This run uses the IHP SG13G2 PDK with a modified .lib file. The gates' delay, capacitance and power values were changed, so the results differ from those of the original IHP SG13G2. The other PDK files (.lef, .gds, wire RC) are unchanged.

File: src/rtl/mc_pkg.sv
// rtl/mc_pkg.sv - shared opcode, ALU and state encodings for the multicycle controller
// MC_ILLEGAL_TRAP_EN adds the HALT state to the state enum.
package mc_pkg;

  localparam logic [3:0] OP_RTYPE = 4'b0000;
  localparam logic [3:0] OP_LW    = 4'b0001;
  localparam logic [3:0] OP_SW    = 4'b0010;
  localparam logic [3:0] OP_BEQ   = 4'b0011;
  localparam logic [3:0] OP_ADDI  = 4'b0100;
  localparam logic [3:0] OP_J     = 4'b0101;

  localparam logic [1:0] ALUOP_ADD   = 2'b00;
  localparam logic [1:0] ALUOP_SUB   = 2'b01;
  localparam logic [1:0] ALUOP_FUNCT = 2'b10;

  localparam logic [2:0] FN_ADD = 3'b000;
  localparam logic [2:0] FN_SUB = 3'b001;
  localparam logic [2:0] FN_AND = 3'b010;
  localparam logic [2:0] FN_OR  = 3'b011;
  localparam logic [2:0] FN_SLT = 3'b100;

  localparam logic [2:0] ALU_AND = 3'b000;
  localparam logic [2:0] ALU_OR  = 3'b001;
  localparam logic [2:0] ALU_ADD = 3'b010;
  localparam logic [2:0] ALU_SUB = 3'b110;
  localparam logic [2:0] ALU_SLT = 3'b111;

  typedef enum logic [3:0] {
    S_FETCH, S_DECODE, S_MEMADR, S_MEMRD, S_MEMWB, S_MEMWR,
    S_EXEC, S_ALUWB, S_BRANCH, S_ADDIEX, S_ADDIWB, S_JUMP
`ifdef MC_ILLEGAL_TRAP_EN
    , S_HALT
`endif
  } state_t;

endpackage

File: src/rtl/mc_aludec.sv
// rtl/mc_aludec.sv - ALU control decode from aluop and funct
module mc_aludec
  import mc_pkg::*;
(
  input  logic [1:0] aluop,
  input  logic [2:0] funct,
  output logic [2:0] alucontrol
);

  always_comb begin
    alucontrol = ALU_ADD;
    case (aluop)
      ALUOP_SUB: alucontrol = ALU_SUB;
      ALUOP_FUNCT: begin
        case (funct)
          FN_ADD:  alucontrol = ALU_ADD;
          FN_SUB:  alucontrol = ALU_SUB;
          FN_AND:  alucontrol = ALU_AND;
          FN_OR:   alucontrol = ALU_OR;
          FN_SLT:  alucontrol = ALU_SLT;
          default: alucontrol = ALU_ADD;
        endcase
      end
      default: alucontrol = ALU_ADD;
    endcase
  end

endmodule

File: src/rtl/multicycle_controller.sv
// rtl/multicycle_controller.sv - Moore control FSM for the multicycle datapath
// MC_ILLEGAL_TRAP_EN: illegal opcodes trap into HALT and raise illegal.
module multicycle_controller
  import mc_pkg::*;
(
  input  logic       clk,
  input  logic       rst_n,
  input  logic [3:0] op,
  input  logic [2:0] funct,
  input  logic       zero,
  input  logic       mem_ready,
  output logic       pcen,
  output logic       memwrite,
  output logic       irwrite,
  output logic       regwrite,
  output logic       iord,
  output logic       memtoreg,
  output logic       regdst,
  output logic       alusrca,
  output logic [1:0] alusrcb,
  output logic [1:0] pcsrc,
  output logic [2:0] alucontrol,
  output logic       illegal
);

  state_t     state, next_state;
  logic       pcwrite, branch, mw, irw, rw;
  logic [1:0] aluop;
  logic [2:0] alu_dec;
`ifdef MC_ILLEGAL_TRAP_EN
  logic       halted;
`endif

  mc_aludec u_aludec (
    .aluop      (aluop),
    .funct      (funct),
    .alucontrol (alu_dec)
  );

  always_ff @(posedge clk or negedge rst_n) begin
    if (!rst_n) state <= S_FETCH;
    else        state <= next_state;
  end

  always_comb begin
    next_state = state;
    pcwrite    = 1'b0;
    branch     = 1'b0;
    mw         = 1'b0;
    irw        = 1'b0;
    rw         = 1'b0;
    iord       = 1'b0;
    memtoreg   = 1'b0;
    regdst     = 1'b0;
    alusrca    = 1'b0;
    alusrcb    = 2'b00;
    pcsrc      = 2'b00;
    aluop      = ALUOP_ADD;
`ifdef MC_ILLEGAL_TRAP_EN
    halted     = 1'b0;
`endif
    case (state)
      S_FETCH: begin
        alusrcb = 2'b01;
        irw     = mem_ready;
        pcwrite = mem_ready;
        if (mem_ready) next_state = S_DECODE;
      end
      S_DECODE: begin
        alusrcb = 2'b10;
        case (op)
          OP_LW, OP_SW: next_state = S_MEMADR;
          OP_RTYPE:     next_state = S_EXEC;
          OP_BEQ:       next_state = S_BRANCH;
          OP_ADDI:      next_state = S_ADDIEX;
          OP_J:         next_state = S_JUMP;
`ifdef MC_ILLEGAL_TRAP_EN
          default:      next_state = S_HALT;
`else
          default:      next_state = S_FETCH;
`endif
        endcase
      end
      S_MEMADR: begin
        alusrca    = 1'b1;
        alusrcb    = 2'b10;
        next_state = (op == OP_SW) ? S_MEMWR : S_MEMRD;
      end
      S_MEMRD: begin
        iord = 1'b1;
        if (mem_ready) next_state = S_MEMWB;
      end
      S_MEMWB: begin
        memtoreg   = 1'b1;
        rw         = 1'b1;
        next_state = S_FETCH;
      end
      S_MEMWR: begin
        iord = 1'b1;
        mw   = 1'b1;
        if (mem_ready) next_state = S_FETCH;
      end
      S_EXEC: begin
        alusrca    = 1'b1;
        aluop      = ALUOP_FUNCT;
        next_state = S_ALUWB;
      end
      S_ALUWB: begin
        regdst     = 1'b1;
        rw         = 1'b1;
        next_state = S_FETCH;
      end
      S_BRANCH: begin
        alusrca    = 1'b1;
        aluop      = ALUOP_SUB;
        pcsrc      = 2'b01;
        branch     = 1'b1;
        next_state = S_FETCH;
      end
      S_ADDIEX: begin
        alusrca    = 1'b1;
        alusrcb    = 2'b10;
        next_state = S_ADDIWB;
      end
      S_ADDIWB: begin
        rw         = 1'b1;
        next_state = S_FETCH;
      end
      S_JUMP: begin
        pcsrc      = 2'b10;
        pcwrite    = 1'b1;
        next_state = S_FETCH;
      end
`ifdef MC_ILLEGAL_TRAP_EN
      S_HALT: begin
        halted = 1'b1;
      end
`endif
      default: next_state = S_FETCH;
    endcase
  end

  // Gating with rst_n kills enables combinationally, so an abort never leaves a partial write.
  assign pcen       = rst_n & (pcwrite | (branch & zero));
  assign memwrite   = rst_n & mw;
  assign irwrite    = rst_n & irw;
  assign regwrite   = rst_n & rw;
  assign alucontrol = rst_n ? alu_dec : ALU_ADD;
`ifdef MC_ILLEGAL_TRAP_EN
  assign illegal    = rst_n & halted;
`else
  assign illegal    = 1'b0;
`endif

endmodule

File: config.mk
export PLATFORM = ihp-sg13g2
export DESIGN_NAME = multicycle_controller
export DESIGN_NICKNAME = d
export VERILOG_FILES = /design/src/rtl/mc_pkg.sv /design/src/rtl/mc_aludec.sv /design/src/rtl/multicycle_controller.sv
export SDC_FILE = /design/constraint.sdc
export NUM_CORES = 1
export LEC_CHECK = 0
export BUFFER_PORTS_ARGS = -buffer_cell sg13g2_buf_2
export CAP_MARGIN = 25
export CORE_AREA = 18 18 81 84
export DETAILED_ROUTE_END_ITERATION = 7
export DIE_AREA = 0 0 99 102
export LIB_FILES = /design/modified/sg13g2_stdcell_typ_1p20V_25C.lib
export SLEW_MARGIN = 20
export SYNTH_ARGS = -nofsm -noshare
export SYNTH_HDL_FRONTEND = slang
export SYNTH_HIERARCHICAL = 1
export SYNTH_SLANG_ARGS = --single-unit
File: constraint.sdc
create_clock -name clk -period 2.1 [get_ports clk]
set_clock_uncertainty 0.15 [all_clocks]
set_input_delay 0.42 -clock clk [delete_from_list [all_inputs] [get_ports clk]]
set_output_delay 0.42 -clock clk [all_outputs]
set_load 0.005 [all_outputs]
File: ihp-sg13g2_excerpts/config.mk
# From ihp-sg13g2/config.mk (excerpt)
# A value set with ?= is a default, which the design's own settings replace.
export DONT_USE_CELLS += \
sg13g2_lgcp_1 \
sg13g2_sighold \
sg13g2_slgcp_1 \
sg13g2_dfrbp_2
export IO_PLACER_V ?= Metal2
export IO_PLACER_H ?= Metal3
export MIN_ROUTING_LAYER    ?= Metal2
export MAX_ROUTING_LAYER    ?= Metal5
File: ihp-sg13g2_excerpts/tech.lef
# From ihp-sg13g2/lef/sg13g2_tech.lef (excerpt)
LAYER Metal1
  TYPE ROUTING ;
  DIRECTION HORIZONTAL ;
  PITCH 0.42 ;
  WIDTH 0.16 ;
END Metal1
LAYER Metal2
  TYPE ROUTING ;
  DIRECTION VERTICAL ;
  PITCH 0.48 ;
  WIDTH 0.20 ;
END Metal2
LAYER Metal3
  TYPE ROUTING ;
  DIRECTION HORIZONTAL ;
  PITCH 0.42 ;
  WIDTH 0.20 ;
END Metal3
LAYER Metal4
  TYPE ROUTING ;
  DIRECTION VERTICAL ;
  PITCH 0.48 ;
  WIDTH 0.20 ;
END Metal4
LAYER Metal5
  TYPE ROUTING ;
  DIRECTION HORIZONTAL ;
  PITCH 0.42 ;
  WIDTH 0.20 ;
END Metal5
# From ihp-sg13g2/lef/sg13g2_stdcell.lef (excerpt)
SITE CoreSite
  CLASS CORE ;
  SIZE 0.48 BY 3.78 ;
END CoreSite
File: ihp-sg13g2_excerpts/setRC.tcl
# From ihp-sg13g2/setRC.tcl (excerpt)
# kohm/um and pF/um, for estimates until the routed wires are extracted.
set_layer_rc -layer Metal2 -resistance 2.53519E-03 -capacitance 1.69121E-04
set_layer_rc -layer Metal3 -resistance 1.54329E-03 -capacitance 1.82832E-04
set_layer_rc -layer Metal4 -resistance 6.31424E-04 -capacitance 1.66454E-04
set_layer_rc -layer Metal5 -resistance 6.84051E-04 -capacitance 8.57431E-05
set_wire_rc -signal -resistance 2.07259E-03 -capacitance 1.73072E-04
set_wire_rc -clock -resistance 2.48603E-03 -capacitance 1.44812E-04
File: ihp-sg13g2_excerpts/modified/cells.lib
/* modified .lib (not the original values) */
/* Excerpt of the modified library that the flow read. It holds, for a selection of cell families,
   the type with the most instances after synthesis of the first run. Some cells of the worst setup
   path after layout of the first run are included. Delay tables are given for some arcs of that
   path, cut to the rows and columns near its slews and loads. Further tables are examples, with
   their first few index points only. Other cells, attributes and tables are omitted. */
/* /design/modified/sg13g2_stdcell_typ_1p20V_25C.lib (modified) */
library (sg13g2_stdcell_typ_1p20V_25C) {
  delay_model : table_lookup;
  capacitive_load_unit (1,pf);
  leakage_power_unit : "1pW";
  time_unit : "1ns";
  voltage_unit : "1V";
  input_threshold_pct_fall : 50;
  input_threshold_pct_rise : 50;
  nom_voltage : 1.2;
  output_threshold_pct_fall : 50;
  output_threshold_pct_rise : 50;
  slew_lower_threshold_pct_fall : 20;
  slew_lower_threshold_pct_rise : 20;
  slew_upper_threshold_pct_fall : 80;
  slew_upper_threshold_pct_rise : 80;
  power_lut_template (POWER_7x7ds1) {
    variable_1 : input_transition_time;
    variable_2 : total_output_net_capacitance;
  }
  lu_table_template (TIMING_DELAY_7x7ds1) {
    variable_1 : input_net_transition;
    variable_2 : total_output_net_capacitance;
  }
  power_lut_template (passive_POWER_7x1ds1) {
    variable_1 : input_transition_time;
  }
  cell (sg13g2_a21oi_1) {
    area : 9.072;
    cell_leakage_power : 271.31;
    pin (Y) {
      direction : "output";
      function : "!((A1*A2)+B1)";
      timing () {
        related_pin : "A1";
        timing_sense : negative_unate;
        timing_type : combinational;
        cell_rise (TIMING_DELAY_7x7ds1) {
          index_1 ("0.0186, 0.0966");
          index_2 ("0.001, 0.0234");
          values ( \
            "0.0361209, 0.137601", \
            "0.0559388, 0.162595" \
          );
        }
      }
    }
    pin (A1) {
      direction : "input";
      capacitance : 0.00352629;
      rise_capacitance : 0.00349353;
      fall_capacitance : 0.00355905;
    }
    pin (A2) {
      direction : "input";
      capacitance : 0.0035679;
      rise_capacitance : 0.00362211;
      fall_capacitance : 0.0035137;
    }
    pin (B1) {
      direction : "input";
      capacitance : 0.0033676;
      rise_capacitance : 0.0034501;
      fall_capacitance : 0.00328511;
    }
  }
  cell (sg13g2_and2_1) {
    area : 9.072;
    cell_leakage_power : 334.392;
    pin (X) {
      direction : "output";
      function : "(A*B)";
      timing () {
        related_pin : "A";
        timing_sense : positive_unate;
        timing_type : combinational;
        cell_rise (TIMING_DELAY_7x7ds1) {
          index_1 ("0.0186, 0.0966");
          index_2 ("0.001, 0.0234, 0.039");
          values ( \
            "0.0709383, 0.144538, 0.1913", \
            "0.105381, 0.180022, 0.226703" \
          );
        }
      }
    }
    pin (A) {
      direction : "input";
      capacitance : 0.00236458;
      rise_capacitance : 0.00236626;
      fall_capacitance : 0.00236289;
    }
    pin (B) {
      direction : "input";
      capacitance : 0.00235859;
      rise_capacitance : 0.00240823;
      fall_capacitance : 0.00230895;
    }
  }
  cell (sg13g2_buf_2) {
    area : 9.072;
    cell_leakage_power : 328.596;
    pin (X) {
      direction : "output";
      function : "A";
      timing () {
        related_pin : "A";
        timing_sense : positive_unate;
        timing_type : combinational;
        cell_fall (TIMING_DELAY_7x7ds1) {
          index_1 ("0.0186, 0.0966, 0.174");
          index_2 ("0.001, 0.0468");
          values ( \
            "0.0677629, 0.13605", \
            "0.108035, 0.177765", \
            "0.134512, 0.206357" \
          );
        }
      }
    }
    pin (A) {
      direction : "input";
      capacitance : 0.0031693;
      rise_capacitance : 0.00322223;
      fall_capacitance : 0.00311638;
    }
  }
  cell (sg13g2_dfrbpq_1) {
    area : 48.9888;
    cell_leakage_power : 617.724;
    pin (Q) {
      direction : "output";
      function : "IQ";
      timing () {
        related_pin : "CLK";
        timing_sense : non_unate;
        timing_type : rising_edge;
        cell_fall (TIMING_DELAY_7x7ds1) {
          index_1 ("0.0186, 0.0966");
          index_2 ("0.0234, 0.039");
          values ( \
            "0.171477, 0.199859", \
            "0.202419, 0.230914" \
          );
        }
      }
    }
    pin (CLK) {
      direction : "input";
      capacitance : 0.00265889;
      rise_capacitance : 0.00285058;
      fall_capacitance : 0.00243526;
      internal_power () {
        rise_power (passive_POWER_7x1ds1) {
          index_1 ("0.0186, 0.0966");
          values ( \
            "0.00950025, 0.00916803" \
          );
        }
      }
    }
    pin (D) {
      direction : "input";
      capacitance : 0.00136284;
      rise_capacitance : 0.00135315;
      fall_capacitance : 0.00137253;
    }
    pin (RESET_B) {
      direction : "input";
      capacitance : 0.00488319;
      rise_capacitance : 0.00489273;
      fall_capacitance : 0.00487524;
    }
    ff (IQ,IQN) {
      clear : "RESET_B'";
      clocked_on : "CLK";
      next_state : "D";
    }
  }
  cell (sg13g2_inv_1) {
    area : 5.4432;
    cell_leakage_power : 137.347;
    pin (Y) {
      direction : "output";
      function : "!(A)";
      timing () {
        related_pin : "A";
        timing_sense : negative_unate;
        timing_type : combinational;
        cell_rise (TIMING_DELAY_7x7ds1) {
          index_1 ("0.0186, 0.0966, 0.174");
          index_2 ("0.001, 0.0234, 0.039");
          values ( \
            "0.0125445, 0.0517871, 0.0781636", \
            "0.0242984, 0.0777012, 0.105129", \
            "0.0301702, 0.0982283, 0.128855" \
          );
        }
      }
    }
    pin (A) {
      direction : "input";
      capacitance : 0.00249468;
      rise_capacitance : 0.0025397;
      fall_capacitance : 0.00244967;
    }
  }
  cell (sg13g2_mux2_1) {
    area : 18.144;
    cell_leakage_power : 423.703;
    pin (X) {
      direction : "output";
      function : "(!S*A0)+(S*A1)";
      timing () {
        related_pin : "A0";
        timing_sense : positive_unate;
        timing_type : combinational;
        cell_rise (TIMING_DELAY_7x7ds1) {
          index_1 ("0.0186, 0.0966");
          index_2 ("0.001, 0.0234");
          values ( \
            "0.074652, 0.141382", \
            "0.108209, 0.175254" \
          );
        }
      }
    }
    pin (A0) {
      direction : "input";
      capacitance : 0.00364252;
      rise_capacitance : 0.00369814;
      fall_capacitance : 0.00358688;
    }
    pin (A1) {
      direction : "input";
      capacitance : 0.00377884;
      rise_capacitance : 0.00383424;
      fall_capacitance : 0.00372344;
    }
    pin (S) {
      direction : "input";
      capacitance : 0.00661591;
      rise_capacitance : 0.00667653;
      fall_capacitance : 0.00655528;
    }
  }
  cell (sg13g2_nand2b_1) {
    area : 9.072;
    cell_leakage_power : 253.377;
    pin (Y) {
      direction : "output";
      function : "!(!A_N*B)";
      timing () {
        related_pin : "A_N";
        timing_sense : positive_unate;
        timing_type : combinational;
        cell_fall (TIMING_DELAY_7x7ds1) {
          index_1 ("0.0186, 0.0966");
          index_2 ("0.001, 0.0234");
          values ( \
            "0.0607708, 0.153925", \
            "0.0920124, 0.185742" \
          );
        }
      }
      internal_power () {
        related_pin : "B";
        rise_power (POWER_7x7ds1) {
          index_1 ("0.0186, 0.0966");
          index_2 ("0.001, 0.0234, 0.039");
          values ( \
            "0.0024445, 0.0026277, 0.00259636", \
            "0.0022714, 0.00246988, 0.00249878" \
          );
        }
      }
    }
    pin (A_N) {
      direction : "input";
      capacitance : 0.00269062;
      rise_capacitance : 0.00272652;
      fall_capacitance : 0.00265471;
    }
    pin (B) {
      direction : "input";
      capacitance : 0.00363044;
      rise_capacitance : 0.00377245;
      fall_capacitance : 0.00348845;
    }
  }
  cell (sg13g2_nor2_1) {
    area : 7.2576;
    pin (Y) {
      direction : "output";
      function : "!(A+B)";
      timing () {
        related_pin : "B";
        timing_sense : negative_unate;
        timing_type : combinational;
        cell_rise (TIMING_DELAY_7x7ds1) {
          index_1 ("0.0186, 0.0966, 0.174");
          index_2 ("0.001, 0.0234");
          values ( \
            "0.028355, 0.134307", \
            "0.0466546, 0.16255", \
            "0.0565394, 0.189159" \
          );
        }
      }
    }
    pin (A) {
      direction : "input";
      capacitance : 0.00285824;
      rise_capacitance : 0.00283145;
      fall_capacitance : 0.00288503;
    }
    pin (B) {
      direction : "input";
      capacitance : 0.00274392;
      rise_capacitance : 0.0028132;
      fall_capacitance : 0.00267462;
    }
  }
  cell (sg13g2_nor3_1) {
    area : 9.072;
    cell_leakage_power : 117.904;
    pin (Y) {
      direction : "output";
      function : "!(A+B+C)";
    }
    pin (A) {
      direction : "input";
      capacitance : 0.00283032;
      rise_capacitance : 0.00279192;
      fall_capacitance : 0.00286871;
    }
    pin (B) {
      direction : "input";
      capacitance : 0.00284092;
      rise_capacitance : 0.00283189;
      fall_capacitance : 0.00284997;
    }
    pin (C) {
      direction : "input";
      capacitance : 0.00272483;
      rise_capacitance : 0.00279761;
      fall_capacitance : 0.00265206;
    }
  }
  cell (sg13g2_o21ai_1) {
    area : 9.072;
    cell_leakage_power : 208.956;
    pin (Y) {
      direction : "output";
      function : "!((A1+A2)*B1)";
      timing () {
        related_pin : "A1";
        timing_sense : negative_unate;
        timing_type : combinational;
        cell_rise (TIMING_DELAY_7x7ds1) {
          index_1 ("0.0186, 0.0966, 0.174");
          index_2 ("0.001, 0.0234, 0.039");
          values ( \
            "0.0528048, 0.176665, 0.261477", \
            "0.0753252, 0.202265, 0.287301", \
            "0.0899684, 0.224174, 0.309521" \
          );
        }
      }
      internal_power () {
        related_pin : "B1";
        rise_power (POWER_7x7ds1) {
          index_1 ("0.0186, 0.0966");
          index_2 ("0.001, 0.0234, 0.039");
          values ( \
            "0.0025029, 0.00326191, 0.00325064", \
            "0.00227624, 0.00291308, 0.00297067" \
          );
        }
      }
    }
    pin (A1) {
      direction : "input";
      capacitance : 0.00374242;
      rise_capacitance : 0.00384524;
      fall_capacitance : 0.0036396;
    }
    pin (A2) {
      direction : "input";
      capacitance : 0.00370807;
      rise_capacitance : 0.00391557;
      fall_capacitance : 0.00350056;
    }
    pin (B1) {
      direction : "input";
      capacitance : 0.00356269;
      rise_capacitance : 0.00366258;
      fall_capacitance : 0.0034628;
    }
  }
  cell (sg13g2_or3_2) {
    area : 14.5152;
    cell_leakage_power : 376.551;
    pin (X) {
      direction : "output";
      function : "(A+B+C)";
      timing () {
        related_pin : "A";
        timing_sense : positive_unate;
        timing_type : combinational;
        cell_rise (TIMING_DELAY_7x7ds1) {
          index_1 ("0.0186, 0.0966");
          index_2 ("0.001, 0.0468, 0.078");
          values ( \
            "0.061809, 0.122945, 0.159404", \
            "0.0981434, 0.159865, 0.196219" \
          );
        }
      }
    }
    pin (A) {
      direction : "input";
      capacitance : 0.0028184;
      rise_capacitance : 0.00282744;
      fall_capacitance : 0.00280936;
    }
    pin (B) {
      direction : "input";
      capacitance : 0.00274848;
      rise_capacitance : 0.0027864;
      fall_capacitance : 0.00271056;
    }
    pin (C) {
      direction : "input";
      capacitance : 0.00261241;
      rise_capacitance : 0.00271955;
      fall_capacitance : 0.00250528;
    }
  }
  cell (sg13g2_tielo) {
    area : 7.2576;
    cell_leakage_power : 76.3594;
    pin (L_LO) {
      direction : "output";
      function : "0";
    }
  }
  cell (sg13g2_xnor2_1) {
    area : 14.5152;
    cell_leakage_power : 270.726;
    pin (Y) {
      direction : "output";
      function : "!(A^B)";
      timing () {
        related_pin : "A";
        timing_sense : non_unate;
        timing_type : combinational;
        cell_rise (TIMING_DELAY_7x7ds1) {
          index_1 ("0.0186, 0.0966, 0.174");
          index_2 ("0.001, 0.0234, 0.039");
          values ( \
            "0.0429729, 0.147268, 0.218314", \
            "0.0647309, 0.172681, 0.244014", \
            "0.0782473, 0.19463, 0.26658" \
          );
        }
      }
    }
    pin (A) {
      direction : "input";
      capacitance : 0.00713967;
      rise_capacitance : 0.00718182;
      fall_capacitance : 0.00709752;
    }
    pin (B) {
      direction : "input";
      capacitance : 0.00646215;
      rise_capacitance : 0.0064892;
      fall_capacitance : 0.0064351;
    }
  }
}
Results with the modified .lib:
# ---- Use of the excerpt's cells after synthesis of the first run
# cell count total_area_um2
set synth_cells_by_type {}
lappend synth_cells_by_type {nand2b_1 11 99.8}
lappend synth_cells_by_type {o21ai_1 8 72.6}
lappend synth_cells_by_type {nor3_1 7 63.5}
lappend synth_cells_by_type {a21oi_1 6 54.4}
lappend synth_cells_by_type {nor2_1 6 43.5}
lappend synth_cells_by_type {inv_1 5 27.2}
lappend synth_cells_by_type {dfrbpq_1 4 196.0}
lappend synth_cells_by_type {and2_1 3 27.2}
lappend synth_cells_by_type {buf_2 2 18.1}
lappend synth_cells_by_type {mux2_1 1 18.1}
lappend synth_cells_by_type {or3_2 1 14.5}
lappend synth_cells_by_type {xnor2_1 1 14.5}
lappend synth_cells_by_type {tielo 1 7.3}
lappend synth_cells_by_type {{other types (15)} 27 299.3}
lappend synth_cells_by_type {{all cells} 83 956.2}

# ---- Worst setup path after layout of the first run, arc by arc
# With extracted wires. A load is pins plus wire; the timer also models wire resistance, so a delay can differ from the table's value at that load.
dict set report layout_launch {
  path_kind {register to output}
  launch_clk_at_ns 0.1584
}
# cell pins edge_in_out input_wire_delay_ns input_transition_ns fanout output_load_pF cell_delay_ns
set layout_arcs {}
lappend layout_arcs {dfrbpq_1 {CLK to Q} {rise to fall} 0.0000 0.0329 5 0.0261 0.1818}
lappend layout_arcs {buf_1 {A to X} {fall to fall} 0.0005 0.0704 5 0.0252 0.1493}
lappend layout_arcs {nand2b_1 {A_N to Y} {fall to fall} 0.0005 0.0939 3 0.0129 0.1407}
lappend layout_arcs {nor2_1 {B to Y} {fall to rise} 0.0002 0.0875 3 0.0137 0.1095}
lappend layout_arcs {nand2b_1 {B to Y} {rise to fall} 0.0001 0.1090 3 0.0134 0.1200}
lappend layout_arcs {nand2b_1 {A_N to Y} {fall to fall} 0.0001 0.0925 1 0.0032 0.0998}
lappend layout_arcs {nand2b_1 {A_N to Y} {fall to fall} 0.0000 0.0381 1 0.0038 0.0804}
lappend layout_arcs {buf_2 {A to X} {fall to fall} 0.0000 0.0401 1 0.0092 0.0911}
dict set report layout_path_end {
  arrival_time_ns 1.1324
  t_required_ns 1.5300
  path_slack_ns 0.3976
}

Results with the modified .lib:
==> results of run 1 <==
[routing by layer]
| layer | part of all wire, % | GRT usage [%] |
|---|---|---|
| Metal5 | 0 | 0 |
| Metal4 | 0.28 | 0 |
| Metal3 | 44 | 5.24 |
| Metal2 | 56 | 9.45 |
[cell usage in the layout (no fill, tap or decap), types with 2 or more instances in the layout]
cell type	netlist	final
sg13g2_o21ai_1	8	8
sg13g2_a21oi_1	6	6
sg13g2_a221oi_1	2	2
sg13g2_nand3b_1	3	3
sg13g2_nand2_1	6	6
sg13g2_buf_2	2	28
sg13g2_nand2b_1	11	11
sg13g2_and2_1	3	3
sg13g2_nor2b_1	3	3
sg13g2_buf_1	2	6
sg13g2_nor3_1	7	7
sg13g2_inv_1	5	5
sg13g2_nor4_1	2	2
sg13g2_nor2_1	6	6
sg13g2_dfrbpq_1	4	4
[power groups by stage]
stage / sequential [mW] / combinational [mW] / clock [mW]
finish: 0.148 / 0.317 / 0.0624
global route: 0.152 / 0.350 / 0.0692
CTS: 0.148 / 0.320 / 0.0626
detailed placement: 0.149 / 0.319 / 0
global placement: 0.147 / 0.315 / 0
floorplan: 0.144 / 0.209 / 0
[through the flow]
step | hold WS, ns | cell area [µm²] | total power [mW] | cells
6_report | 0.204 | 1200 | 0.528 | 112
5_1_grt | 0.254 | 1200 | 0.571 | 112
4_1_cts | 0.207 | 1200 | 0.531 | 112
3_5_place_dp | 0.193 | 1170 | 0.467 | 109
3_3_place_gp | 0.186 | 1170 | 0.462 | 109
2_1_floorplan | 0.142 | 956 | 0.353 | 83
[cell type report]
class / instances / area (µm²) / area share (%)
Multi-Input combinational cell: 68 / 670 / 55.9
Timing Repair Buffer: 31 / 270 / 22.6
Sequential cell: 4 / 196 / 16.4
Clock buffer: 3 / 27.2 / 2.27
Inverter: 5 / 27.2 / 2.27
Tie cell: 1 / 7.26 / 0.606
[worst max-delay path, cell delays in order, from the launching register on]
cell	delay (ns)
sg13g2_dfrbpq_1	0.18
sg13g2_buf_1	0.15
sg13g2_nand2b_1	0.14
sg13g2_nor2_1	0.11
sg13g2_nand2b_1	0.12
sg13g2_nand2b_1	0.10
sg13g2_nand2b_1	0.08
sg13g2_buf_2	0.09
[cells by family (layout without fill, tap and decap cells)]
family                 count (synthesis)  after routing
flip-flops                             4              4
buffers and inverters                 10             39
other                                  1              1
AO/OA/AOI/OAI                         18             18
multiplexers                           1              1
AND/OR/NAND/NOR                       47             47
XOR/XNOR                               2              2
[worst max path at each step]
stage | start | to | slack (ns) | cells after the start
after floorplan | state[2] | alucontrol[1] | 0.76 | 6
after global placement | rst_n | pcen | 0.55 | 5
after detailed placement | rst_n | pcen | 0.52 | 5
after CTS | state[0] | alucontrol[2] | 0.40 | 7
after global routing | state[0] | alucontrol[2] | 0.27 | 7
final | state[0] | alucontrol[1] | 0.40 | 7
==> load_flow_metrics.sql, run 1 <==
INSERT INTO impl_metrics (metric_group, metric, value, unit) VALUES
('outcome', 'outcome', 'completed', ''),
('worst_setup_path', 'cp.arrival', '1.13', 'ns'),
('route', 'detail_route.first_pass.iterations', '4', ''),
('timing', 'fmax', '587', 'MHz'),
('clock_network', 'clock_tree.buffer_depth', '2', ''),
('timing', 'finalWorstPathRequiredPeriod', '1.70', 'ns'),
('clock_network', 'cts.repair_timing.setup_buffer_count', '0', ''),
('yosys', 'synth_comb_area_leader', 'simple AND/OR/NAND/NOR gates', ''),
('timing', 'drv_fanout', '0', ''),
('timing', 'finalHoldViolCount', '0', ''),
('yosys', 'synth.area.top_cells', 'sg13g2_dfrbpq_1, sg13g2_nand2b_1, sg13g2_o21ai_1, sg13g2_nor3_1, sg13g2_a21oi_1', ''),
('timing', 'setup_tns', '0', 'ns'),
('worst_setup_path', 'reg2reg_to', 'state[2]', ''),
('floorplan', 'die_area', '0.0101', 'mm²'),
('worst_setup_path', 'worstSetupStartpointType', 'flop', ''),
('yosys', 'avgSynthCellArea', '11.5', 'µm²'),
('clock_network', 'clock_latency', '0.16', 'ns'),
('floorplan', 'initial_utilization', '23.8', '%'),
('clock_network', 'h-tree-depth', '1', ''),
('final_layout', 'finish.net_count', '125', ''),
('power_and_ir_drop', 'share_comb_of_total_power', '60.1', '%'),
('global_route', 'global_route.usage.total', '3.57', '%'),
('final_layout', 'post_route_cells_drive_above_1_share', '27.7', '%'),
('global_route', 'vias_in_the_first_global_route', '656', ''),
('yosys', 'post_synth_most_frequent_cells', 'sg13g2_nand2b_1, sg13g2_o21ai_1, sg13g2_nor3_1', ''),
('route', 'detail_route.drc_violations', '0', ''),
('yosys', 'ys_dominant_reg_cell', 'sg13g2_dfrbpq_1', ''),
('worst_setup_path', 'worst-r2r-setup-slack', '1.07', 'ns'),
('clock_network', 'cts.root.buffer_cell', 'sg13g2_buf_2', ''),
('floorplan', 'ios', '27', ''),
('yosys', 'synth_simple_gate_area_share', '46.3', '%'),
('run', 'number_of_maximum_capacitance_constraint_violations', '0', ''),
('worst_setup_path', 'critical_path.endpoint_type', 'output port', ''),
('worst_setup_path', 'worst-endpoint-required', '1.53', 'ns'),
('worst_setup_path', 'timing.reg2reg.worst_path_depth', '5', ''),
('worst_setup_path', 'r2r_start', 'state[2]', ''),
('power_and_ir_drop', 'switching_power', '0.193', 'mW'),
('min_path', 'number_of_cells_on_the_worst_hold_path', '2', ''),
('timing', 'final_critical_path_setup_slack', '0.398', 'ns'),
('route', 'via_count', '639', ''),
('clock_network', 'cts_resized', '0', ''),
('min_path', 'hold_path.startpoint', 'state[1]', ''),
('timing', 'timing_worst_slew_pin_value', '0.202', 'ns'),
('route', 'drt_iter0_markers', '50', ''),
('min_path', 'min_delay_worst_endpoint', 'state[2]', ''),
('final_layout', 'registers.top_by_ff_count', 'state', ''),
('yosys', 'synth_most_common_cell', 'sg13g2_nand2b_1', ''),
('yosys', 'synth_compound_gate_area_share', '18.8', '%'),
('placed_design', 'io_buffers', '25', ''),
('floorplan', 'fp-row-count', '17', ''),
('timing', 'timing.final.setup_violations', '0', ''),
('final_layout', 'num-fill-cells', '304', ''),
('power_and_ir_drop', 'sequentialPowerShare', '28.1', '%'),
('yosys', 'syn_area', '956', 'µm²'),
('yosys', 'seq_total_area_yosys', '20.5', '%'),
('route', 'drt-vias-per-instance', '5.71', ''),
('global_route', 'wire_length_of_the_first_global_routing_pass', '4.03', 'mm'),
('worst_setup_path', 'timing.setup.critical_path_class', 'reg -> out', ''),
('clock_network', 'numClockSinks', '4', ''),
('power_and_ir_drop', 'swShare', '36.6', '%'),
('route', 'drtAntennaViolNets', '0', ''),
('power_and_ir_drop', 'power_density', '441', 'mW/mm²'),
('floorplan', 'die-width', '99', 'µm'),
('final_layout', 'largest_register_ff_count', '4', ''),
('global_route', 'grt_antenna_before_repair', '0', ''),
('placed_design', 'dp.final_hpwl', '2.09', 'mm'),
('route', 'wl_metal4', '7', 'µm'),
('placed_design', 'post-place-ws', '0.524', 'ns'),
('yosys', 'synth.yosys.warnings', '4', ''),
('floorplan', 'floorplan.die.height', '102', 'µm'),
('power_and_ir_drop', 'vdd_drop_max', '0.00149', 'V');
Power figures use the tool's default switching activity.
==> run 2: changes to the inputs <==
clock period = 1.75 ns   (was 2.1 ns; I/O delays follow)
Results with the modified .lib:
==> load_flow_metrics.sql, run 2 (synthesized netlist as in run 1, its figures left out) <==
INSERT INTO impl_metrics (metric_group, metric, value, unit) VALUES
('power_and_ir_drop', 'power_leakage', '240', 'nW'),
('timing', 'fmax', '642', 'MHz'),
('worst_setup_path', 'critical_path_peak_fanout', '7', ''),
('clock_network', 'cts.repair_timing.setup_buffer_count', '0', ''),
('timing', 'drv_fanout', '0', ''),
('global_route', 'global_route.usage.total', '3.74', '%'),
('timing', 'timing_worst_slew_pin_value', '0.187', 'ns'),
('clock_network', 'cts.root.buffer_cell', 'sg13g2_buf_2', ''),
('placed_design', 'io_buffers', '25', ''),
('timing', 'finalHoldViolCount', '0', ''),
('final_layout', 'num-fill-cells', '293', ''),
('final_layout', 'post_route_cells_drive_above_1_share', '27.4', '%'),
('final_layout', 'seq_area', '196', 'µm²'),
('worst_setup_path', 'critical_path.endpoint_type', 'output port', ''),
('power_and_ir_drop', 'swShare', '36.8', '%'),
('final_layout', 'registers.top_by_ff_count', 'state', ''),
('timing', 'finalWorstPathRequiredPeriod', '1.56', 'ns'),
('route', 'via_count', '671', ''),
('worst_setup_path', 'setup.worst_path.end', 'pcen', ''),
('placed_design', 'gp_routability_congestion', '0.492', ''),
('worst_setup_path', 'r2r_start', 'state[1]', ''),
('worst_setup_path', 'worst-r2r-setup-slack', '0.64', 'ns'),
('floorplan', 'die-width', '99', 'µm'),
('final_layout', 'area_growth_syn_to_layout', '26.0', '%'),
('global_route', 'wire_length_of_the_first_global_routing_pass', '4.03', 'mm'),
('route', 'detail_route.first_pass.iterations', '4', ''),
('clock_network', 'cts_resized', '0', ''),
('worst_setup_path', 'timing.setup.critical_path_class', 'reg -> out', ''),
('clock_network', 'clk_transition_reported_paths', '0.04', 'ns'),
('power_and_ir_drop', 'sequentialPowerShare', '27.4', '%'),
('final_layout', 'multiInputGateArea', '670', 'µm²'),
('final_layout', 'largest_register_ff_count', '4', ''),
('final_layout', 'commonest_cells_after_routing_fill_and_taps_aside', 'sg13g2_buf_2, sg13g2_nand2b_1, sg13g2_o21ai_1', ''),
('floorplan', 'initial_utilization', '23.8', '%'),
('timing', 'timing.final.setup_violations', '0', ''),
('timing', 'setup_tns', '0', 'ns'),
('clock_network', 'clock_latency', '0.16', 'ns'),
('final_layout', 'postLayoutCoreUtil', '30.0', '%'),
('route', 'finalWirelength', '2.56', 'mm'),
('power_and_ir_drop', 'share_comb_of_total_power', '60.7', '%'),
('route', 'drt-vias-per-instance', '5.94', ''),
('min_path', 'hold_crit_class', 'reg -> reg', ''),
('clock_network', 'number_of_buffers_created_by_cts', '3', ''),
('global_route', 'grt_max_degree', '9', ''),
('worst_setup_path', 'timing.reg2reg.worst_path_depth', '5', ''),
('power_and_ir_drop', 'power_density', '531', 'mW/mm²'),
('route', 'wl_per_cell', '22.6', 'µm'),
('clock_network', 'postCtsHoldBufs', '0', ''),
('final_layout', 'finish.net_count', '126', ''),
('timing', 'rsz_0062_raised_after_global_routing', 'false', ''),
('power_and_ir_drop', 'p_int', '0.404', 'mW'),
('clock_network', 'cts_tree', 'built', ''),
('floorplan', 'floorplan.die.height', '102', 'µm'),
('power_and_ir_drop', 'vdd_drop_max', '0.00321', 'V'),
('timing', 'maxSlewViolCount', '0', ''),
('placed_design', 'dp.final_hpwl', '2.09', 'mm'),
('run', 'number_of_maximum_capacitance_constraint_violations', '0', ''),
('outcome', 'outcome', 'completed', ''),
('clock_network', 'numClockSinks', '4', ''),
('global_route', 'vias_in_the_first_global_route', '670', ''),
('global_route', 'grt.overflow.total', '0', ''),
('min_path', 'hold_path.startpoint', 'state[0]', ''),
('final_layout', 'commonest_non_fill_non_tap_cell_in_the_layout', 'sg13g2_buf_2', ''),
('floorplan', 'fp-row-count', '17', ''),
('global_route', 'grt_antenna_before_repair', '0', ''),
('floorplan', 'tap_cells', '0', ''),
('route', 'drt_iter0_markers', '59', ''),
('floorplan', 'area_of_the_core', '0.00401', 'mm²'),
('clock_network', 'h-tree-depth', '1', ''),
('floorplan', 'die_area', '0.0101', 'mm²'),
('worst_setup_path', 'worst-endpoint-required', '1.25', 'ns'),
('power_and_ir_drop', 'share_clk_of_total_power', '11.9', '%'),
('route', 'drtAntennaViolNets', '0', ''),
('power_and_ir_drop', 'switching_power', '0.235', 'mW'),
('timing', 'relSlewSlack', '92.5', '%'),
('final_layout', 'antenna_cells_inserted', '0', ''),
('worst_setup_path', 'cp.arrival', '1.06', 'ns'),
('worst_setup_path', 'reg2reg_to', 'state[1]', ''),
('worst_setup_path', 'worst_setup_path_startpoint', 'state[1]', ''),
('final_layout', 'top_regs', 'state (4)', ''),
('worst_setup_path', 'worstSetupStartpointType', 'flop', ''),
('clock_network', 'clock_tree.buffer_depth', '2', ''),
('route', 'detail_route.drc_violations', '0', ''),
('timing', 'crit_share_post_route', '89.0', '%'),
('floorplan', 'ios', '27', '');
[run 2: cell types whose count changed in the layout (fill, tap and decap cells not counted)]
cell and delta:
sg13g2_buf_1 +1
[run 2: metrics by stage]
step / power (mW) / cells / instance area [µm²] / hold WS [ns] / setup slack [ns]
2_1_floorplan: 0.424 / 83 / 956 / 0.142 / 0.478
3_3_place_gp: 0.559 / 110 / 1180 / 0.150 / 0.363
3_5_place_dp: 0.564 / 110 / 1180 / 0.148 / 0.352
4_1_cts: 0.644 / 113 / 1200 / 0.167 / 0.200
5_1_grt: 0.695 / 113 / 1200 / 0.196 / 0.100
6_report: 0.640 / 113 / 1200 / 0.169 / 0.192
[run 2: how the worst min path moves through the flow]
stage	end	cells after the start
finish	state[2]	2
global route	state[2]	2
CTS	state[2]	2
detailed placement	state[2]	2
global placement	state[2]	2
floorplan	state[2]	2
[run 2: per-layer routing]
metal   GRT usage (%)  vias up  routed length [µm]
Metal3           6.06       12                1130
Metal2           9.21      313                1390
Metal1              -      346                   -
Metal5              0        -                   0
Metal4              0        0                  35
[run 2: power groups by stage]
stage | sequential [mW] | combinational, mW | clock [mW]
final | 0.175 | 0.388 | 0.0763
after global routing | 0.179 | 0.428 | 0.0872
after CTS | 0.175 | 0.390 | 0.0780
after detailed placement | 0.176 | 0.388 | 0
after global placement | 0.173 | 0.386 | 0
after floorplan | 0.173 | 0.251 | 0
[run 2: worst max-delay path: stages (launching register included)]
cell and delay (ns):
sg13g2_dfrbpq_1 0.22, sg13g2_buf_1 0.18, sg13g2_buf_1 0.19, sg13g2_inv_1 0.05, sg13g2_nand3_1 0.05, sg13g2_a21oi_1 0.05, sg13g2_or2_1 0.09, sg13g2_buf_2 0.08
[run 2: final cells by class]
type                       count  area share [%]
tie                            1           0.602
clock buffer                   3            2.26
timing repair buffer          32            23.0
inverter                       5            2.26
sequential                     4            16.3
multi-input combinational     68            55.6
==> run 3: changes to the inputs <==
ABC_AREA = 1   (was unset)
Results with the modified .lib:
==> load_flow_metrics.sql, run 3 <==
INSERT INTO impl_metrics (metric_group, metric, value, unit) VALUES
('worst_setup_path', 'critical_path_peak_fanout', '5', ''),
('final_layout', 'area_growth_syn_to_layout', '22.7', '%'),
('worst_setup_path', 'critPathSlowestCell', 'sg13g2_dfrbpq_1', ''),
('clock_network', 'h-tree-depth', '1', ''),
('clock_network', 'postCtsHoldBufs', '0', ''),
('clock_network', 'cts_tree', 'built', ''),
('worst_setup_path', 'timing.setup.critical_path_class', 'reg -> out', ''),
('timing', 'maxSlewViolCount', '0', ''),
('min_path', 'min_delay_worst_endpoint', 'state[0]', ''),
('placed_design', 'gp_routability_congestion', '0.495', ''),
('yosys', 'syn_nets', '120', ''),
('clock_network', 'cts_resized', '0', ''),
('worst_setup_path', 'reg2reg_to', 'state[0]', ''),
('min_path', 'number_of_cells_on_the_worst_hold_path', '2', ''),
('yosys', 'post_synth_num_cell_types', '20', ''),
('worst_setup_path', 'cp_cell_instances', 'inv_1, nor2_1, inv_1, nor2_1, nand2_1, nor2b_1, inv_1, nor2b_1, buf_2', ''),
('timing', 'fmax', '685', 'MHz'),
('yosys', 'avgSynthCellArea', '9.67', 'µm²'),
('placed_design', 'dp.final_hpwl', '2.14', 'mm'),
('route', 'via_count', '667', ''),
('global_route', 'grt_busiest_layer', 'Metal2', ''),
('global_route', 'grt.overflow.total', '0', ''),
('final_layout', 'multiInputGateArea', '675', 'µm²'),
('yosys', 'ys_dominant_reg_cell', 'sg13g2_dfrbpq_1', ''),
('worst_setup_path', 'r2r_start', 'state[0]', ''),
('global_route', 'global_route.usage.total', '3.55', '%'),
('clock_network', 'numClockSinks', '4', ''),
('run', 'number_of_maximum_capacitance_constraint_violations', '0', ''),
('floorplan', 'floorplan.die.height', '102', 'µm'),
('worst_setup_path', 'worst-endpoint-required', '1.25', 'ns'),
('final_layout', 'registers.top_by_ff_count', 'state', ''),
('yosys', 'synth_top_area_share', '18.6', '%'),
('floorplan', 'fp-row-count', '17', ''),
('global_route', 'wire_length_of_the_first_global_routing_pass', '3.98', 'mm'),
('route', 'finalWirelength', '2.43', 'mm'),
('power_and_ir_drop', 'power_leakage', '234', 'nW'),
('floorplan', 'ios', '27', ''),
('timing', 'fin_hold_ws', '0.142', 'ns'),
('final_layout', 'top_regs', 'state (4)', ''),
('floorplan', 'initial_utilization', '26.3', '%'),
('yosys', 'synth.area.top_cells', 'sg13g2_dfrbpq_1, sg13g2_nor2_1, sg13g2_inv_1, sg13g2_nor2_2, sg13g2_a21oi_1', ''),
('power_and_ir_drop', 'power_density', '489', 'mW/mm²'),
('timing', 'crit_share_post_route', '83.4', '%'),
('worst_setup_path', 'timing.reg2reg.worst_path_depth', '7', ''),
('yosys', 'synth.ff_latch_count', '4', ''),
('yosys', 'synth_most_common_cell', 'sg13g2_inv_1', ''),
('clock_network', 'clk_transition_reported_paths', '0.03', 'ns'),
('worst_setup_path', 'critPathMaxStageDelay', '0.18', 'ns'),
('final_layout', 'largest_register_ff_count', '4', ''),
('route', 'detail_route.drc_violations', '0', ''),
('power_and_ir_drop', 'fin_total_pwr', '0.633', 'mW'),
('route', 'detail_route.first_pass.iterations', '4', ''),
('min_path', 'hold_path.startpoint', 'state[0]', ''),
('timing', 'timing.final.setup_violations', '0', ''),
('final_layout', 'commonest_non_fill_non_tap_cell_in_the_layout', 'sg13g2_buf_2', ''),
('final_layout', 'postLayoutCoreUtil', '32.3', '%'),
('final_layout', 'antenna_cells_inserted', '0', ''),
('route', 'drt_iter0_markers', '47', ''),
('final_layout', 'post_route_cells_drive_above_1_share', '34.8', '%'),
('clock_network', 'number_of_buffers_created_by_cts', '3', ''),
('global_route', 'grt_max_degree', '9', ''),
('floorplan', 'die-width', '99', 'µm'),
('worst_setup_path', 'critical_path.endpoint_type', 'output port', ''),
('timing', 'finalHoldViolCount', '0', ''),
('timing', 'drv_fanout', '0', ''),
('final_layout', 'commonest_cells_after_routing_fill_and_taps_aside', 'sg13g2_buf_2, sg13g2_inv_1, sg13g2_nor2_1', ''),
('timing', 'timing_worst_slew_pin_value', '0.172', 'ns'),
('global_route', 'vias_in_the_first_global_route', '700', ''),
('clock_network', 'cts.repair_timing.setup_buffer_count', '0', ''),
('yosys', 'post_synth_most_frequent_cells', 'sg13g2_inv_1, sg13g2_nor2_1, sg13g2_nor2_2', ''),
('timing', 'relSlewSlack', '93.1', '%'),
('worst_setup_path', 'cp.arrival', '0.96', 'ns'),
('yosys', 'syn_area', '0.00105', 'mm²'),
('min_path', 'hold_crit_class', 'reg -> reg', ''),
('worst_setup_path', 'timing.critical_path.mode_cell', 'sg13g2_inv_1', ''),
('placed_design', 'io_buffers', '25', ''),
('timing', 'setup_tns', '0', 'ns'),
('final_layout', 'num-fill-cells', '284', ''),
('yosys', 'syn_inst', '109', ''),
('clock_network', 'cts.root.buffer_cell', 'sg13g2_buf_2', ''),
('yosys', 'synth.yosys.warnings', '4', ''),
('global_route', 'metal3_usage', '4.72', '%'),
('yosys', 'synth.largest_area_cell', 'sg13g2_dfrbpq_1', ''),
('final_layout', 'seq_area', '196', 'µm²'),
('route', 'drtAntennaViolNets', '0', ''),
('outcome', 'outcome', 'completed', ''),
('clock_network', 'clock_latency', '0.15', 'ns'),
('route', 'drt-vias-per-instance', '4.94', ''),
('floorplan', 'tap_cells', '0', ''),
('worst_setup_path', 'worstSetupStartpointType', 'flop', ''),
('timing', 'finalWorstPathRequiredPeriod', '1.46', 'ns'),
('power_and_ir_drop', 'vdd_drop_max', '0.00421', 'V'),
('global_route', 'globalRoutemetal4Util', '0', '%'),
('yosys', 'seq_total_area_yosys', '18.6', '%'),
('worst_setup_path', 'worst-r2r-setup-slack', '0.89', 'ns'),
('clock_network', 'clock_tree.buffer_depth', '2', ''),
('global_route', 'metal2_usage', '10.0', '%'),
('route', 'wl_per_cell', '18.0', 'µm'),
('floorplan', 'area_of_the_core', '0.00401', 'mm²'),
('final_layout', 'finish.net_count', '148', ''),
('global_route', 'grt_antenna_before_repair', '0', ''),
('floorplan', 'die_area', '0.0101', 'mm²'),
('timing', 'rsz_0062_raised_after_global_routing', 'false', '');
==> run 3: stage by stage <==
stage | worst slack [ns] | instance area (µm²) | cells
global placement | 0.483 | 1270 | 132
finish | 0.290 | 1290 | 135
detailed placement | 0.470 | 1270 | 132
global route | 0.173 | 1290 | 135
floorplan | 0.633 | 1050 | 109
CTS | 0.297 | 1290 | 135
==> run 3: cells by family after synthesis <==
logic type,synth area share (%)
DFF,18.6
AOI/OAI and AO/OA,8.61
buffers and inverters,16.7
other,0.688
and+or+nand+nor,55.4
==> run 3: routing by layer <==
metal | vias to the layer above | wire (µm) | part of all wire (%)
Metal5 | - | 0 | 0
Metal4 | 0 | 3 | 0.12
Metal3 | 2 | 918 | 38
Metal1 | 378 | - | -
Metal2 | 287 | 1510 | 62
==> run 3: cell type report <==
type | instances | area share [%]
multi-input combinational | 74 | 52.2
timing repair buffer | 25 | 17.5
inverter | 28 | 12.5
sequential | 4 | 15.1
tie | 1 | 0.561
clock buffer | 3 | 2.10
==> run 3: worst max-delay path: cells and delay by family, from the launching register on <==
kind,cells,cell delay (ns)
buffers and inverters,4,0.19
flip-flops,1,0.18
AND/OR/NAND/NOR,5,0.44
==> run 3: where the power goes <==
part           switching, mW  internal [mW]  total (mW)
Sequential            0.0266          0.150       0.177
Clock                 0.0222         0.0494      0.0717
Combinational          0.206          0.179       0.384
==> run 3: how the worst max path moves through the flow <==
stage                         from  slack, ns  cells past startpoint       endpoint
after detailed placement  state[3]       0.47                      9  alucontrol[2]
after global placement       rst_n       0.48                      5           pcen
after global routing      state[3]       0.17                      9  alucontrol[2]
final                     state[3]       0.29                      9  alucontrol[2]
after CTS                 state[3]       0.30                      9  alucontrol[2]
after floorplan           state[3]       0.63                      8  alucontrol[2]
